[src/rtl/rob_commit.sv]
// rob_commit -- in-order reorder buffer feeding the architectural RF write port.
//
// Decode allocates one entry per instruction at the tail, in program order.
// Execute marks entries done by tag, in any order. At most one completed head
// entry retires per cycle onto the single RF write port. Flush squashes
// everything in flight.
//
// Optional build macro: ROB_WB_BYPASS_EN
//   When defined, a writeback aimed at the not-yet-done head entry retires that
//   entry in the same cycle, with the writeback data forwarded to the RF port.
//   When undefined, such a writeback only sets done and the entry retires one
//   cycle later.
//
// Ports:
//   clk, rst                       clock, asynchronous active-high reset
//   alloc_valid/wen/rd             allocation request from decode
//   alloc_ready, alloc_idx         entry available / tag handed out (= tail)
//   wb_valid, wb_idx, wb_data      out-of-order result from execute
//   flush                          squash all entries (highest priority)
//   rf_wen, rf_rd, rf_rd_data      architectural RF write port
//   commit_valid                   an entry retires this cycle (writing or not)
//   rob_empty, rob_count           occupancy status

// One ROB slot. The top decodes the per-slot strobes from head/tail/wb_idx,
// so the slot only has to apply them in priority order.
module rob_entry #(
    parameter int RF_SIZE_LOG = 2,
    parameter int REG_LEN     = 8
) (
    input  logic                   clk,
    input  logic                   rst,
    input  logic                   clr,        // flush: drop the entry
    input  logic                   retire,     // this slot is the committing head
    input  logic                   alloc_hit,  // this slot is the allocating tail
    input  logic                   alloc_wen,
    input  logic [RF_SIZE_LOG-1:0] alloc_rd,
    input  logic                   wb_hit,     // writeback addressed to this slot
    input  logic [REG_LEN-1:0]     wb_data,
    output logic                   valid,
    output logic                   done,
    output logic                   wen,
    output logic [RF_SIZE_LOG-1:0] rd,
    output logic [REG_LEN-1:0]     data
);

    // Retire beats a same-cycle writeback so a bypassed commit never leaves a
    // stale done bit behind. Alloc and retire can never target the same slot:
    // head == tail only when empty (nothing to retire) or full (no alloc).
    always_ff @(posedge clk or posedge rst) begin
        if (rst) begin
            valid <= 1'b0;
            done  <= 1'b0;
            wen   <= 1'b0;
            rd    <= '0;
            data  <= '0;
        end else if (clr || retire) begin
            valid <= 1'b0;
            done  <= 1'b0;
        end else if (alloc_hit) begin
            valid <= 1'b1;
            done  <= 1'b0;
            wen   <= alloc_wen;
            rd    <= alloc_rd;
        end else if (wb_hit && valid && !done) begin
            // Late or duplicate results (invalid or already-done slot) are ignored.
            done <= 1'b1;
            data <= wb_data;
        end
    end

endmodule

module rob_commit #(
    parameter int ROB_SIZE_LOG = 2,
    parameter int RF_SIZE_LOG  = 2,
    parameter int REG_LEN      = 8
) (
    input  logic                    clk,
    input  logic                    rst,
    input  logic                    alloc_valid,
    input  logic                    alloc_wen,
    input  logic [RF_SIZE_LOG-1:0]  alloc_rd,
    output logic                    alloc_ready,
    output logic [ROB_SIZE_LOG-1:0] alloc_idx,
    input  logic                    wb_valid,
    input  logic [ROB_SIZE_LOG-1:0] wb_idx,
    input  logic [REG_LEN-1:0]      wb_data,
    input  logic                    flush,
    output logic                    rf_wen,
    output logic [RF_SIZE_LOG-1:0]  rf_rd,
    output logic [REG_LEN-1:0]      rf_rd_data,
    output logic                    commit_valid,
    output logic                    rob_empty,
    output logic [ROB_SIZE_LOG:0]   rob_count
);

    localparam int                    ROB_SIZE = 2 ** ROB_SIZE_LOG;
    localparam logic [ROB_SIZE_LOG:0] FULL_CNT = (ROB_SIZE_LOG + 1)'(ROB_SIZE);
    localparam logic [ROB_SIZE_LOG:0] CNT_ONE  = (ROB_SIZE_LOG + 1)'(1);
    localparam logic [ROB_SIZE_LOG-1:0] PTR_ONE = ROB_SIZE_LOG'(1);

    logic [ROB_SIZE_LOG-1:0] head;
    logic [ROB_SIZE_LOG-1:0] tail;
    logic [ROB_SIZE_LOG:0]   count;

    logic [ROB_SIZE-1:0]                  e_valid;
    logic [ROB_SIZE-1:0]                  e_done;
    logic [ROB_SIZE-1:0]                  e_wen;
    logic [ROB_SIZE-1:0][RF_SIZE_LOG-1:0] e_rd;
    logic [ROB_SIZE-1:0][REG_LEN-1:0]     e_data;

    logic alloc_fire;
    logic head_ready;
    logic bypass;

    // Full means full even if the head retires this cycle: a freed slot is only
    // reusable from the next cycle on, which keeps alloc_ready off the commit path.
    assign alloc_ready = (count != FULL_CNT);
    assign alloc_idx   = tail;
    assign alloc_fire  = alloc_valid && alloc_ready && !flush;

    assign head_ready  = e_valid[head] && e_done[head];

`ifdef ROB_WB_BYPASS_EN
    assign bypass = e_valid[head] && !e_done[head] && wb_valid && (wb_idx == head);
`else
    assign bypass = 1'b0;
`endif

    assign commit_valid = (head_ready || bypass) && !flush;
    assign rf_wen       = commit_valid && e_wen[head];
    assign rf_rd        = e_rd[head];
    assign rf_rd_data   = bypass ? wb_data : e_data[head];

    assign rob_empty = (count == '0);
    assign rob_count = count;

    for (genvar i = 0; i < ROB_SIZE; i++) begin : g_ent
        localparam logic [ROB_SIZE_LOG-1:0] TAG = ROB_SIZE_LOG'(i);

        rob_entry #(
            .RF_SIZE_LOG (RF_SIZE_LOG),
            .REG_LEN     (REG_LEN)
        ) u_ent (
            .clk       (clk),
            .rst       (rst),
            .clr       (flush),
            .retire    (commit_valid && (head == TAG)),
            .alloc_hit (alloc_fire && (tail == TAG)),
            .alloc_wen (alloc_wen),
            .alloc_rd  (alloc_rd),
            .wb_hit    (wb_valid && !flush && (wb_idx == TAG)),
            .wb_data   (wb_data),
            .valid     (e_valid[i]),
            .done      (e_done[i]),
            .wen       (e_wen[i]),
            .rd        (e_rd[i]),
            .data      (e_data[i])
        );
    end

    always_ff @(posedge clk or posedge rst) begin
        if (rst) begin
            head  <= '0;
            tail  <= '0;
            count <= '0;
        end else if (flush) begin
            head  <= '0;
            tail  <= '0;
            count <= '0;
        end else begin
            if (alloc_fire)   tail <= tail + PTR_ONE;
            if (commit_valid) head <= head + PTR_ONE;
            case ({alloc_fire, commit_valid})
                2'b10:   count <= count + CNT_ONE;
                2'b01:   count <= count - CNT_ONE;
                default: count <= count;
            endcase
        end
    end

endmodule

[config.mk]
export PLATFORM = ihp-sg13g2
export DESIGN_NAME = rob_commit
export DESIGN_NICKNAME = d
export VERILOG_FILES = /design/src/rtl/rob_commit.sv
export SDC_FILE = /design/constraint.sdc
export NUM_CORES = 1
export LEC_CHECK = 0
export ABC_AREA = 1
export BUFFER_PORTS_ARGS = -buffer_cell sg13g2_buf_4
export CORE_UTILIZATION = 53
export CTS_BUF_LIST = sg13g2_buf_8
export DETAILED_ROUTE_END_ITERATION = 16
export PLACE_DENSITY = 0.88
export SLEW_MARGIN = 30
export SYNTH_ARGS = -nofsm -noshare
export SYNTH_HDL_FRONTEND = slang
export SYNTH_HIERARCHICAL = 1
export SYNTH_SLANG_ARGS = --single-unit
[constraint.sdc]
create_clock -name clk -period 1.1 [get_ports clk]
set_input_delay 0 -clock clk [delete_from_list [all_inputs] [get_ports clk]]
set_output_delay 0 -clock clk [all_outputs]
set_load 0.005 [all_outputs]
==> flow_summary.yaml <==
status:
  status: "finished with violations"
  violations: "fanout limit, setup timing"
yosys:
  yosysTopAreaCellShare: 0.5416
  synth-seq-area-share: 0.5416
  synth-xor-area-share: 0.002720
  yosys.area_share.simple: 0.3087
  synth.largest_area_cell: "dfrbpq_1"
  synth_comb_area_leader: "simple AND/OR/NAND/NOR gates"
  muxShareOfSynthArea: 0
  avgSynthCellArea_um2: 14.79
  yosys_warnings: 7
  synthCells: 361
  netlist_area_um2: 5338
  synth.area.top_cells: "dfrbpq_1 54%, nand2_1 16%, nand3_1 6.5%"
  synth_seq_cells: 59
  syn-num-nets: 379
  synthDistinctLibCells: 21
  synth_compound_area_frac: 0.09231
cells_and_area:
  fin_nets: 512
  drive_gt1_frac: 0.3314
  n_antenna_cell: 0
  instances_no_fill: 507
  fin_area_um2: 7448
  post-route-util: 0.7591
  final_cell_mix: "72 x nand2_1, 57 x dfrbpq_1, 50 x nand2_2"
  mostFrequentLayoutCell: "nand2_1"
  area_delta_synth_final_pct: 39.53
clocking:
  cts_root_buf: "buf_8"
  clockBufferDepth: 2
  h-tree-depth: 4
  clock_latency_ns: 0.23
  cts.sinks: 59
  cts_tree: "built"
  clk_pin_slew_ns: 0.03
  numCtsBuffers: 17
timing:
  setup_slack_ns: -0.3056
  skew_ns: 0.009731
  drv_fanout: 1
  setup_viol: 66
  slew-limit-headroom: 0.9070
  max_freq_ghz: 0.7114
  setup_tns_ns: -10.58
  fin_crit_sh: 1.278
  tightest_slew_ns: 0.2333
  fin_crit_ns: 1.406
  rsz0062_at_grt: "yes"
  finalHoldViolations: 0
  maxSlewViolCount: 0
global_route:
  grt_pass1_wl_um: 19920
  grt_max_degree: 17
  gr-total-overflow: 0
  grt.total_usage: 0.09929
  grt_pass1_vias: 2977
  antenna_found_initial: 0
die:
  die_area_um2: 18320
  taps: 0
  coreArea_um2: 9812
  initial_core_util: 0.5440
  die_x_um: 135.4
  ioPinCount: 37
  dieHeight_um: 135.4
  rows: 26
worst_setup_path:
  crit_arrival_ns: 1.50
  path_max_fanout: 7
  worstPathRequired_ns: 1.20
  worstSetupStartpointType: "flip-flop"
  setup.worst_path.class: "flip-flop to flip-flop"
  endpoint_kind: "flip-flop"
worst_hold_path:
  hold_class: "primary input to flip-flop"
route:
  drt_iter0_drc: 401
  routedWlPerCell_um: 27.74
  drc: 0
  firstDrtPassIters: 5
  wirelength_um: 14070
  vias: 3249
  metal2Wirelength_um: 7288
  metal4_length_um: 1709
  wl_metal3_um: 5020
  antenna_left: 0
  viasPerCell: 6.408
power_and_ir_drop:
  power.leakage_nw: 218.4
  power_density_nw_per_um2: 756.1
  vdd_drop_max_v: 0.007505
  power_mw: 5.631
placed_design:
  place.gp.congestion: 0.5210
  io_buffers: 36
  place_hpwl_um: 8724
  dp.cells: 448
  placed_area_um2: 6291
run:
  cap_violations: 0
[layer usage]
| layer | up-vias | global-route usage | share of wire |
|---|---|---|---|
| Metal1 | 1508 | - | - |
| Metal2 | 1479 | 0.2757 | 0.52 |
| Metal3 | 256 | 0.1286 | 0.36 |
| Metal4 | 6 | 0.01241 | 0.12 |
| Metal5 | - | 0 | 0.0034 |
[path summary, 6_finish.rpt]
path / from / end / slack (ns) / depth (start not counted)
max: head[0]$_DFFE_PP0P_ / g_ent[1].u_ent/data[1]$_DFFE_PP0P_ / -0.31 / 12
min: flush / rob_count[1]$_DFFE_PP0P_ / 0.03 / 4
max reg2reg: head[0]$_DFFE_PP0P_ / g_ent[1].u_ent/data[1]$_DFFE_PP0P_ / -0.31 / 12
min reg2reg: g_ent[2].u_ent/rd[0]$_DFFE_PP0P_ / g_ent[2].u_ent/rd[0]$_DFFE_PP0P_ / 0.29 / 2
max in group asynchronous: rst / g_ent[0].u_ent/data[3]$_DFFE_PP0P_ / 0.64 / 3
min in group asynchronous: rst / g_ent[1].u_ent/wen$_DFFE_PP0P_ / 0.12 / 2
[through the flow]
| stage | hold slack, ns | setup WS, ns |
|---|---|---|
| 2_1_floorplan | 0.1091 | -0.06053 |
| 6_report | 0.03471 | -0.3056 |
| 3_3_place_gp | 0.1851 | -0.05752 |
| 5_1_grt | 0.02868 | -0.3506 |
| 4_1_cts | 0.02611 | -0.1195 |
| 3_5_place_dp | 0.1879 | -0.1599 |
[sequential cells by signal, summed over array words and instances, names as in the netlist]
name and cells:
alloc_idx 2, g_ent.u_ent/valid 4, g_ent.u_ent/rd 8, g_ent.u_ent/done 4, head 2, rob_count 3, g_ent.u_ent/wen 4, g_ent.u_ent/data 32
[where the power goes]
group,switching (mW),internal (mW)
Sequential,0.0765,3.16
Combinational,0.278,0.270
Clock,0.688,1.16
[cell families after synthesis]
logic type | Yosys count
simple gates | 200
flops | 59
buf+inv | 51
compound gates | 50
xor+xnor | 1
[layout make-up]
| type | instances | area (um^2) |
|---|---|---|
| Sequential cell | 59 | 2894 |
| Multi-Input combinational cell | 251 | 2388 |
| Clock inverter | 15 | 81.65 |
| Inverter | 47 | 283.0 |
| Timing Repair Buffer | 118 | 1401 |
| Fill cell | 368 | 2364 |
| Clock buffer | 17 | 401.0 |
[worst max-delay path, stage by stage (launching register included)]
cell      delay (ns)
dfrbpq_2        0.22
inv_2           0.05
nand2_2         0.05
nor2b_2         0.05
nor2_2          0.07
nand2_2         0.09
nand2_2         0.10
nor2_2          0.07
nor3_2          0.21
nand2_2         0.13
buf_8           0.11
nand2_1         0.05
nand2_1         0.08
[cell usage after synthesis]
library cell,n
a22oi_1,22
nor3_1,2
buf_1,4
inv_2,4
o21ai_1,21
nand4_1,1
nor2b_2,5
nand3_1,38
nor2b_1,5
inv_1,43
or2_1,1
nand2b_1,1
xnor2_1,1
nor2_1,16
nor4_1,4
nor3_2,4
a21oi_1,7
nand2_1,115
nor2_2,1
dfrbpq_1,59
nand2_2,7
[timing repair]
action,4_1_cts,5_1_grt
setup endpoints to repair,65,69
gates resized for setup,23,63
pin swaps,16,24
setup buffers,17,4
endpoints found under the hold margin,44,0
hold buffers,11,0
No activity file was read; power rests on OpenSTA's default activity.
